## src/rtl/mux_seq_pkg.sv

```systemverilog
// Shared types and default timing for the break-before-make mux switch sequencer.
package mux_seq_pkg;

  localparam int unsigned CH_W  = 6;
  localparam int unsigned SEL_W = 5;

  // Default phase lengths in 10 ns cycles (ADG1206 enable/address and LT6559 settle).
  localparam int unsigned T_BREAK_DEF  = 2;
  localparam int unsigned T_ADDR_DEF   = 19;
  localparam int unsigned T_SETTLE_DEF = 12;

  typedef enum logic [2:0] {
    IDLE,
    BREAK,
    ADDR,
    ENABLE,
    SNDON,
    READY
  } seq_state_t;

endpackage

```

## src/rtl/mux_switch_sequencer_phase_timer.sv

```systemverilog
// Loadable down-counter that times one sequencer phase; holds at zero.
module phase_timer #(
  parameter int unsigned CNT_W = 8
) (
  input  logic             clk100,
  input  logic             pre_reset,
  input  logic             load,
  input  logic [CNT_W-1:0] load_value,
  output logic             done
);

  logic [CNT_W-1:0] cnt;

  always_ff @(posedge clk100 or posedge pre_reset) begin
    if (pre_reset)          cnt <= '0;
    else if (load)          cnt <= load_value;
    else if (cnt != '0)     cnt <= cnt - CNT_W'(1);
  end

  assign done = (cnt == '0);

endmodule

```

## src/rtl/mux_switch_sequencer.sv

```systemverilog
// Break-before-make sequencer for sender enables and ADG1206 P/N mux selects.
module mux_switch_sequencer
  import mux_seq_pkg::*;
#(
  parameter int unsigned CNT_W = 8,
  parameter int unsigned N_SND = 32
) (
  input  logic             clk100,
  input  logic             pre_reset,
  input  logic             req_valid,
  output logic             req_ready,
  input  logic [CH_W-1:0]  req_muxch,
  input  logic [N_SND-1:0] req_en_snd,
  input  logic [SEL_W-1:0] req_mux_p,
  input  logic [SEL_W-1:0] req_mux_n,
  input  logic [CNT_W-1:0] t_break,
  input  logic [CNT_W-1:0] t_addr,
  input  logic [CNT_W-1:0] t_settle,
  input  logic             abort,
  output logic [N_SND-1:0] en_snd,
  output logic [SEL_W-1:0] mux_p,
  output logic [SEL_W-1:0] mux_n,
  output logic             mux_en,
  output logic [CH_W-1:0]  cur_muxch,
  output logic             switching_ready,
  output logic             busy
);

  seq_state_t state, state_d;

  logic [N_SND-1:0] tgt_en_snd;
  logic [SEL_W-1:0] tgt_mux_p, tgt_mux_n;
  logic [CH_W-1:0]  tgt_muxch;
  logic [CNT_W-1:0] t_addr_q, t_settle_q;

  logic             tmr_load, tmr_done;
  logic [CNT_W-1:0] tmr_value;

  logic             same_c, accept_c;

  logic [N_SND-1:0] en_snd_d;
  logic [SEL_W-1:0] mux_p_d, mux_n_d;
  logic             mux_en_d, switching_ready_d, busy_d;
  logic [CH_W-1:0]  cur_muxch_d;

  // A programmed length of 0 runs the phase for one cycle.
  function automatic logic [CNT_W-1:0] phase_len(input logic [CNT_W-1:0] t);
    return (t == '0) ? '0 : t - CNT_W'(1);
  endfunction

  phase_timer #(.CNT_W(CNT_W)) u_timer (
    .clk100     (clk100),
    .pre_reset  (pre_reset),
    .load       (tmr_load),
    .load_value (tmr_value),
    .done       (tmr_done)
  );

  assign req_ready = (state == IDLE) || (state == READY);

  assign same_c = (state == READY) && (req_muxch == cur_muxch) &&
                  (req_en_snd == en_snd) && (req_mux_p == mux_p) &&
                  (req_mux_n == mux_n);

  assign accept_c = req_valid && req_ready && !abort && !same_c;

  always_ff @(posedge clk100 or posedge pre_reset) begin
    if (pre_reset) state <= IDLE;
    else           state <= state_d;
  end

  // Next state plus next value of every registered output.
  always_comb begin
    state_d           = state;
    tmr_load          = 1'b0;
    tmr_value         = '0;
    en_snd_d          = en_snd;
    mux_p_d           = mux_p;
    mux_n_d           = mux_n;
    mux_en_d          = mux_en;
    cur_muxch_d       = cur_muxch;
    switching_ready_d = switching_ready;
    busy_d            = busy;

    if (abort) begin
      state_d           = IDLE;
      en_snd_d          = '0;
      mux_en_d          = 1'b0;
      switching_ready_d = 1'b0;
      busy_d            = 1'b0;
    end else begin
      case (state)
        IDLE, READY: begin
          if (accept_c) begin
            state_d           = BREAK;
            tmr_load          = 1'b1;
            tmr_value         = phase_len(t_break);
            en_snd_d          = '0;
            mux_en_d          = 1'b0;
            switching_ready_d = 1'b0;
            busy_d            = 1'b1;
          end
        end
        BREAK: begin
          if (tmr_done) begin
            state_d   = ADDR;
            tmr_load  = 1'b1;
            tmr_value = phase_len(t_addr_q);
            mux_p_d   = tgt_mux_p;
            mux_n_d   = tgt_mux_n;
          end
        end
        ADDR: begin
          if (tmr_done) begin
            state_d   = ENABLE;
            tmr_load  = 1'b1;
            tmr_value = phase_len(t_settle_q);
            mux_en_d  = 1'b1;
          end
        end
        ENABLE: begin
          if (tmr_done) begin
            state_d     = SNDON;
            en_snd_d    = tgt_en_snd;
            cur_muxch_d = tgt_muxch;
          end
        end
        SNDON: begin
          state_d           = READY;
          switching_ready_d = 1'b1;
          busy_d            = 1'b0;
        end
        default: state_d = IDLE;
      endcase
    end
  end

  always_ff @(posedge clk100 or posedge pre_reset) begin
    if (pre_reset) begin
      en_snd          <= '0;
      mux_p           <= '0;
      mux_n           <= '0;
      mux_en          <= 1'b0;
      cur_muxch       <= '0;
      switching_ready <= 1'b0;
      busy            <= 1'b0;
    end else begin
      en_snd          <= en_snd_d;
      mux_p           <= mux_p_d;
      mux_n           <= mux_n_d;
      mux_en          <= mux_en_d;
      cur_muxch       <= cur_muxch_d;
      switching_ready <= switching_ready_d;
      busy            <= busy_d;
    end
  end

  // Targets and timing are captured once per accepted request.
  always_ff @(posedge clk100 or posedge pre_reset) begin
    if (pre_reset) begin
      tgt_en_snd <= '0;
      tgt_mux_p  <= '0;
      tgt_mux_n  <= '0;
      tgt_muxch  <= '0;
      t_addr_q   <= '0;
      t_settle_q <= '0;
    end else if (accept_c) begin
      tgt_en_snd <= req_en_snd;
      tgt_mux_p  <= req_mux_p;
      tgt_mux_n  <= req_mux_n;
      tgt_muxch  <= req_muxch;
      t_addr_q   <= t_addr;
      t_settle_q <= t_settle;
    end
  end

endmodule

```

## config.mk

```make
export PLATFORM = asap7
export DESIGN_NAME = mux_switch_sequencer
export DESIGN_NICKNAME = d
export VERILOG_FILES = /design/src/rtl/mux_seq_pkg.sv /design/src/rtl/mux_switch_sequencer_phase_timer.sv /design/src/rtl/mux_switch_sequencer.sv
export SDC_FILE = /design/constraint.sdc
export NUM_CORES = 1
export LEC_CHECK = 0
export BUFFER_PORTS_ARGS = -buffer_cell BUFx2_ASAP7_75t_R
export CAP_MARGIN = 20
export CORE_MARGIN = 2
export CORE_UTILIZATION = 58
export CORNER = WC
export CTS_CLUSTER_SIZE = 12
export DETAILED_ROUTE_END_ITERATION = 16
export PLACE_DENSITY = 0.83
export SKIP_LAST_GASP = 1
export SLEW_MARGIN = 20
export SYNTH_ARGS = -nofsm -noshare
export SYNTH_HDL_FRONTEND = slang
export SYNTH_SLANG_ARGS = --single-unit
export TNS_END_PERCENT = 30
```

## constraint.sdc

```tcl
# times in ps, capacitances in fF
create_clock -name clk100 -period 850 [get_ports clk100]
set_input_delay 85 -clock clk100 [delete_from_list [all_inputs] [get_ports clk100]]
set_output_delay 85 -clock clk100 [all_outputs]
set_load 10 [all_outputs]
```

# Word-level counts from Yosys, hierarchy flattened
# Index checks and enable logic that the tools add are counted.
[totals]
ff_bits = 126
in_bits = 76
output_inout_bits = 52
word_cells = 94
[classes]
n_addsub = 4
eq_ne = 13
n_mux = 33
bitwise_logic = 1
reduce_logical = 28
[ops]
columns = ["op", "n"]
rows = [
  ["$mux W32", 3],
  ["$mux W8", 9],
  ["$pmux W32 S2", 1],
  ["$eq A32 B32 Y1", 1],
  ["$logic_not A8 Y1", 4],
  ["$sub A8 B1 Y8 const B", 4],
  ["$pmux W8 S3", 1],
  ["$mux W3", 5],
  ["$pmux W3 S5", 1],
  ["$ne A3 B3 Y1 const B", 4],
  ["$reduce_and A3 Y1", 4],
  ["$eq A5 B5 Y1", 2],
  ["$mux W1", 9],
  ["$reduce_bool A3 Y1", 3],
  ["$pmux W1 S2", 4],
  ["$reduce_bool A8 Y1", 1],
  ["$logic_and A1 B1 Y1", 7],
  ["$eq A3 B2 Y1 const B", 2],
  ["$eq A3 B3 Y1 const B", 2],
  ["$eq A6 B6 Y1", 1],
  ["$reduce_and A4 Y1", 1],
  ["$reduce_or A2 Y1", 2],
  ["$eq A3 B1 Y1 const B", 1],
  ["$logic_not A3 Y1", 1],
  ["5 further kinds", 6],
]

# Depth between registers and ports, before layout
# Gate-level depths: netlist (run 1).
[depth]
depth_word = 11
ltp_mapped = 11
mapped_depth_nobuf = 7

# By module
# A second synthesis (run 1) with hierarchy kept.
[unflattened]
cells_unflattened = 753
hier_area_um2 = 106.040
[by_module_without_submodules]
columns = ["mod", "n_inst", "cells_per_inst", "area_each_um2", "seq_area_each_um2"]
rows = [
  ["mux_switch_sequencer", 1, 712, 99.290, 44.731],
  ["phase_timer", 1, 41, 6.751, 3.033],
]

# Worst setup path after synthesis (run 1)
# Ideal clock, no wire load.
[synth_path]
path_type = "reg-to-reg"
from = "register state[2]"
to = "register en_snd[0]"
setup_ps = 36.9
arrival_ps = 499.9
required_time_ps = 813.1
slack_ps = 313.2
path_stages_with_launch = 11
path_buffers = 3
period_less_slack_ps = 536.8
path_cell_list = "DFFASRHQNx1 INVx1 NAND2x1 AND3x1 BUFx3 AND3x1 OAI21x1 OA211x2 BUFx4f BUFx6f OAI21x1"
[synth_between]
word_cells_on_any_way = 19
classes_between = "eq/ne (4); mux (2); reduce/logical (13)"
[synth_rtl]
columns = ["element", "line", "source"]
rows = [
  ["start: declaration", "mux_switch_sequencer.sv:29", "seq_state_t state, state_d;"],
  ["start signal: assignment", "mux_switch_sequencer.sv:69", "else state <= state_d;"],
  ["$eq A3 B3 Y1 / $logic_not A3 Y1 (equally long branches)", "mux_switch_sequencer.sv:59", "assign req_ready = (state == IDLE) || (state == READY);"],
  ["$logic_or A1 B1 Y1 (*)", "mux_switch_sequencer.sv:59", ""],
  ["net req_ready", "mux_switch_sequencer.sv:11", "output logic req_ready,"],
  ["$logic_and A1 B1 Y1 (*) (3 in a row)", "mux_switch_sequencer.sv:65", "assign accept_c = req_valid && req_ready && !abort && !same_c;"],
  ["$ne A3 B3 Y1 (no line) (*)", "n/a", ""],
  ["$reduce_and A3 Y1 (no line) (*)", "n/a", ""],
  ["end signal: assignment", "mux_switch_sequencer.sv:148", "en_snd <= en_snd_d;"],
  ["end: declaration", "mux_switch_sequencer.sv:20", "output logic [N_SND-1:0] en_snd,"],
]
# Mark *: on every way through the listed nets, which the timed path passes. The rest lies on a longest branch.
# A chain may end at the register's enable or synchronous reset.

# Worst setup path after layout (run 1)
[layout_path]
from = "register cur_muxch[2]"
to = "register tgt_en_snd[24]"
[layout_between]
elab_chain_len = 7
[layout_rtl]
columns = ["element", "line", "source"]
rows = [
  ["start: declaration", "mux_switch_sequencer.sv:24", "output logic [CH_W-1:0] cur_muxch,"],
  ["start signal: assignment", "mux_switch_sequencer.sv:152", "cur_muxch <= cur_muxch_d;"],
  ["$eq A6 B6 Y1", "mux_switch_sequencer.sv:61", "assign same_c = (state == READY) && (req_muxch == cur_muxch) &&"],
  ["$logic_and A1 B1 Y1 (2 in a row)", "mux_switch_sequencer.sv:61", ""],
  ["$logic_and A1 B1 Y1 (2 in a row)", "mux_switch_sequencer.sv:62", "(req_en_snd == en_snd) && (req_mux_p == mux_p) &&"],
  ["$logic_not A1 Y1", "mux_switch_sequencer.sv:65", ""],
  ["$logic_and A1 B1 Y1", "mux_switch_sequencer.sv:65", ""],
  ["end signal: assignment", "mux_switch_sequencer.sv:168", "tgt_en_snd <= req_en_snd;"],
  ["end: declaration", "mux_switch_sequencer.sv:31", "logic [N_SND-1:0] tgt_en_snd;"],
]
# No other way between the ends.

==> flow_summary.toml, run 1 <==
[status]
status = "complete, no violations"

[synth]
avgSynthCellArea_um2 = 0.153
synth.top_cell.area_share_pct = 47.0
synthFlopType = "DFFASRHQNx1"
synthCells = 663
synth_warnings = 1
synthArstFlopShare_pct = 100
synth-seq-area-share_pct = 47.0
synthTopCellsByArea = "DFFASRHQNx1, OA21x2, NAND2x1"
synth-seq-cells = 126
synth_cell_type_count = 33
netlist_area_um2 = 102
synth.largest_area_cell = "DFFASRHQNx1"

[power]
p_leak_nw = 1320
power.density_nw_per_um2 = 3620
ir_drop_uv = 1400
power.total_mw = 0.458

[worst_setup_path]
path_common_cell = "OR4x1"
end_kind = "flop"
path_buf_inv = 2
path_max_fanout = 84
worstPathRequired_ps = 939
cp-start-kind = "flop"
cpPeakStageDelay_ps = 137
cpLargestDelayFamily = "buffers and inverters"
setup.worst_path.class = "flop to flop"
cp_cell_sequence = "XNOR2x1 -> OR4x1 -> OR5x1 -> OR4x1 -> OAI21x1 -> BUFx6f -> BUFx5 -> OA21x2"
cp_slowest_cell = "BUFx5"
arrival_ps = 848

[detailed_routing]
wl_per_cell_um = 2.25
highest_layer = "M5"
routedLengthm2_um = 771
drt_iter0_markers = 182
wl_m3_mm = 1.22
vias = 7560
totalWireLength_mm = 2.41
route.detailed.drc = 0
vias_per_cell = 7.05
ant_nets = 0
wl_m4_um = 296
dr.pass1.iters = 4

[placed_design]
postPlaceCellArea_um2 = 117
gp_congestion = 0.558
io_buffers = 127
dpl.hpwl_mm = 1.72

[clock_network]
cts_max_level = 4
clkSlewWorstSetupHoldPaths_ps = 22
hold_buffers = 46
cts_sinks = 126
cts_tree = "built"
root_buffer = "BUFx4"
cts_buffer_depth = 2
ctsResizeCount = 0
numCtsBuffers = 17
postCtsSetupBuffers = 0
clkLatencyLatePin_ps = 124

[floorplanning]
core_region_area_um2 = 171
row_count = 48
die-area_um2 = 297
initial_utilization_pct = 59.5
die_x_um = 17.2
ioPinCount = 128
die_h_um = 17.2

[timing]
fmax_mhz = 1320
setup_violations = 0
rsz0062_at_grt = "no"
fin_crit_sh_pct = 89.2
slew_headroom_pct = 24.5
report.final.hold_viol_count = 0
worstMarginPinSlew_ps = 242
skew_ps = 8.40
tns_ps = 0
period_minus_slack_ps = 758
drv_slew = 0

[min_path]
holdCritPathClass = "input port to asynchronous set/reset pin"

[layout]
diodes = 0
nets = 1043
area_growth_pct = 24.6
final_cell_mix = "BUFx2, DFFASRHQNx1, TIEHIx1"
nFillCells = 758
fin_area_um2 = 127
drive_above_1_share_pct = 41.4
final_core_util_pct = 74.2
layout_commonest_cell = "BUFx2"

[global_route]
grt_max_degree = 85
grtUsageTotal_pct = 9.59
grt_pass1_vias = 6771
grt_pass1_wl_mm = 3.67
grt-ovfl-total = 0

[flow_run]
maxCapViolations = 0
## layer usage
| layer | vias up | GRT usage, % |
|---|---|---|
| M6 | 0 | 0 |
| M3 | 622 | 19.0 |
| M1 | 2680 | - |
| M4 | 127 | 3.53 |
| M2 | 4131 | 20.8 |
| M7 | - | 0 |
| M5 | 0 | 3.68 |
## final timing paths
kind / slack (ps) / from / endpoint / cells past startpoint
worst max-delay path: 92 / cur_muxch[2] / tgt_en_snd[24] / 8
worst min-delay path: 7 / pre_reset / tgt_en_snd[10] / 2
worst max register to register: 92 / cur_muxch[2] / tgt_en_snd[24] / 8
worst min register to register: 95 / cur_muxch[1] / cur_muxch[1] / 1
max in group asynchronous: 591 / pre_reset / u_timer.cnt[4] / 3
min in group clk100: 22 / t_settle[1] / t_settle_q[1] / 3
## worst reg2reg max path, delay by kind of cell, from the launching register on
family                 cells  stage delay, ps
AO/OA/AOI/OAI              2             107
XOR/XNOR                   1              48
buffers and inverters      2             262
flip-flops                 1             117
AND/OR/NAND/NOR            3             191
## synthesized netlist by cell type, types with 4 or more instances
cell type    count
XNOR2x2         42
INVx1           60
AOI21x1         16
XNOR2x1         20
OAI21x1         36
OR3x1            8
OR5x1            5
AO21x1           8
AO221x1          4
BUFx3           11
AO22x1           8
OA21x2          80
AND2x2           8
AND3x1          21
AO32x1           5
DFFASRHQNx1    126
OR2x2           37
BUFx2           25
OR4x1           41
NAND2x1         83
## flip-flops by register name (all words and copies together) (netlist names)
| register | flops |
|---|---|
| tgt_mux_p | 5 |
| cur_muxch | 6 |
| busy | 1 |
| en_snd | 32 |
| t_settle_q | 8 |
| state | 3 |
| tgt_en_snd | 32 |
| mux_n | 5 |
| t_addr_q | 8 |
| switching_ready | 1 |
| u_timer.cnt | 8 |
| mux_en | 1 |
| tgt_mux_n | 5 |
| tgt_muxch | 6 |
| mux_p | 5 |
## through the flow
step / std cells / hold slack (ps) / setup WS [ps]
floorplan: 788 / 89.2 / 167
finish: 1073 / 7.25 / 91.5
CTS: 1055 / 0.182 / 125
detailed placement: 980 / 94.6 / 129
global route: 1073 / 6.93 / 79.5
global placement: 980 / 92.9 / 133
## power by group
group / switching, mW / internal [mW]
Combinational: 0.0719 / 0.0673
Clock: 0.0523 / 0.0973
Sequential: 0.0227 / 0.145
Total: 0.147 / 0.310
## cell type report
cell class,count,area [um2],share of cell area [%]
clock buffer,27,5.12,4.04
multi-input combinational,435,47.8,37.7
tie,126,5.51,4.35
tap,96,2.80,2.21
timing repair buffer,200,14.8,11.7
clock inverter,2,0.160,0.127
sequential,126,47.8,37.7
inverter,61,2.73,2.15
## logic make-up (layout without fill, tap and decap cells)
kind of cell	after synthesis	in the layout	synth area share, %
other cells	1	126	0.0430
xor+xnor	65	65	10.5
flops	126	126	47.0
simple gates	207	207	18.6
buf+inv	101	290	5.93
compound gates	163	163	17.9
Power figures use the tool's default switching activity.
==> run 2, diff against run 1 <==
Settings changed: CORE_ASPECT_RATIO set to 0.8, CORE_UTILIZATION 58 to 59, CTS_BUF_LIST set to BUFx4_ASAP7_75t_R BUFx8_ASAP7_75t_R, HOLD_SLACK_MARGIN set to 15.0, PLACE_DENSITY 0.83 to 0.84.
==> flow_summary.toml, run 2 (synthesis gave the netlist of run 1 again) <==
[global_route]
grt_pass1_vias = 6988
grt_max_degree = 106
grt_pass1_wl_mm = 3.73
grt-ovfl-total = 0
grtUsageTotal_pct = 9.83

[timing]
period_minus_slack_ps = 690
drv_slew = 0
fmax_mhz = 1450
slew_headroom_pct = 23.5
rsz0062_at_grt = "no"
report.final.hold_viol_count = 0
fin_crit_sh_pct = 81.2
tns_ps = 0
worstMarginPinSlew_ps = 245
skew_ps = 7.96
setup_violations = 0

[clock_network]
clkSlewWorstSetupHoldPaths_ps = 25
cts_tree = "built"
numCtsBuffers = 17
cts_buffer_depth = 2
ctsResizeCount = 0
cts_sinks = 126
clkLatencyLatePin_ps = 116
cts_max_level = 4
root_buffer = "BUFx4"

[layout]
largestRegisters = "en_snd (32), tgt_en_snd (32)"
drive_above_1_share_pct = 41.8
diodes = 0
nets = 1048
final_core_util_pct = 76.3
final_cell_mix = "BUFx2, DFFASRHQNx1, TIEHIx1"
area_growth_pct = 24.2
layout_commonest_cell = "BUFx2"

[floorplanning]
core_region_area_um2 = 165
initial_utilization_pct = 61.5
die_h_um = 15.7
die_x_um = 18.7
row_count = 42
die-area_um2 = 294
ioPinCount = 128

[worst_setup_path]
cp-start-kind = "flop"
arrival_ps = 773
path_max_fanout = 44
cpLargestDelayFamily = "simple AND/OR/NAND/NOR gates"
cpPeakStageDelay_ps = 119
cp_cell_sequence = "XNOR2x1 -> OR4x1 -> OR5x1 -> OR4x1 -> OAI21x1 -> BUFx6f -> BUFx16f -> BUFx16f -> AND2x2 -> AO221x1"
end_kind = "flop"
setup.worst_path.class = "flop to flop"
rrSetupSlack_ps = 160
worstPathRequired_ps = 933
cp_slowest_cell = "DFFASRHQNx1"
path_buf_inv = 3

[flow_run]
maxCapViolations = 0

[min_path]
holdCritPathClass = "input port to flop"

[detailed_routing]
drt_iter0_markers = 212
ant_nets = 0
dr.pass1.iters = 3
route.detailed.drc = 0
totalWireLength_mm = 2.40
vias = 7644
wl_per_cell_um = 2.24
vias_per_cell = 7.15

[power]
p_leak_nw = 1310
power.density_nw_per_um2 = 3400
ir_drop_uv = 1600

[status]
status = "complete, no violations"

[placed_design]
gp_congestion = 0.573
io_buffers = 127
dpl.hpwl_mm = 1.72
==> run 2: tightest hold or removal path, cell delays in order <==
cell and delay [ps]:
BUFx2 23, BUFx2 27, OA21x2 34
==> run 2: final cells by class <==
cell class / count / area (um2)
Tie cell: 126 / 5.51
Fill cell: 724 / 39.1
Tap cell: 84 / 2.45
Timing Repair Buffer: 205 / 15.7
Inverter: 61 / 2.73
Clock inverter: 13 / 1.11
Sequential cell: 126 / 47.8
Clock buffer: 19 / 3.18
Multi-Input combinational cell: 435 / 47.8
==> run 2: metrics by stage <==
step / setup WS, ps / cells / total power [mW] / cell area (um2) / hold WS, ps
2_1_floorplan: 167 / 788 / 0.281 / 107 / 89.2
3_3_place_gp: 189 / 967 / 0.303 / 116 / 92.5
3_5_place_dp: 187 / 970 / 0.305 / 117 / 95.5
4_1_cts: 176 / 1066 / 0.427 / 125 / 18.0
5_1_grt: 148 / 1069 / 0.441 / 126 / 21.3
6_report: 160 / 1069 / 0.429 / 126 / 28.9
==> run 2: per-layer routing <==
metal,vias up,wire (um),global-route usage (%)
M1,2691,-,-
M3,642,1140,18.6
M7,-,0,0
M6,0,0,0
M2,4211,806,22.8
M5,0,106,2.88
M4,100,344,4.13
==> run 2: power by group <==
group          switching, mW  internal [mW]  total (mW)
Combinational         0.0730         0.0681       0.142
Clock                 0.0577         0.0621       0.120
Sequential            0.0222          0.145       0.168
Total                  0.153          0.275       0.429
==> run 2: worst paths after layout <==
check	from	cells after the start	to
max reg2reg	cur_muxch[2]	10	u_timer.cnt[3]
min in group asynchronous	pre_reset	3	tgt_en_snd[23]
max	cur_muxch[2]	10	u_timer.cnt[3]
min reg2reg	cur_muxch[4]	1	cur_muxch[4]
max in group asynchronous	pre_reset	4	mux_p[0]
min	t_addr[4]	3	t_addr_q[4]
==> run 2: timing repair <==
action                                  4_1_cts  5_1_grt
hold endpoints to repair                     64        6
hold buffers                                 64        1
setup buffers                                 0        0
endpoints found under the setup margin        0        0
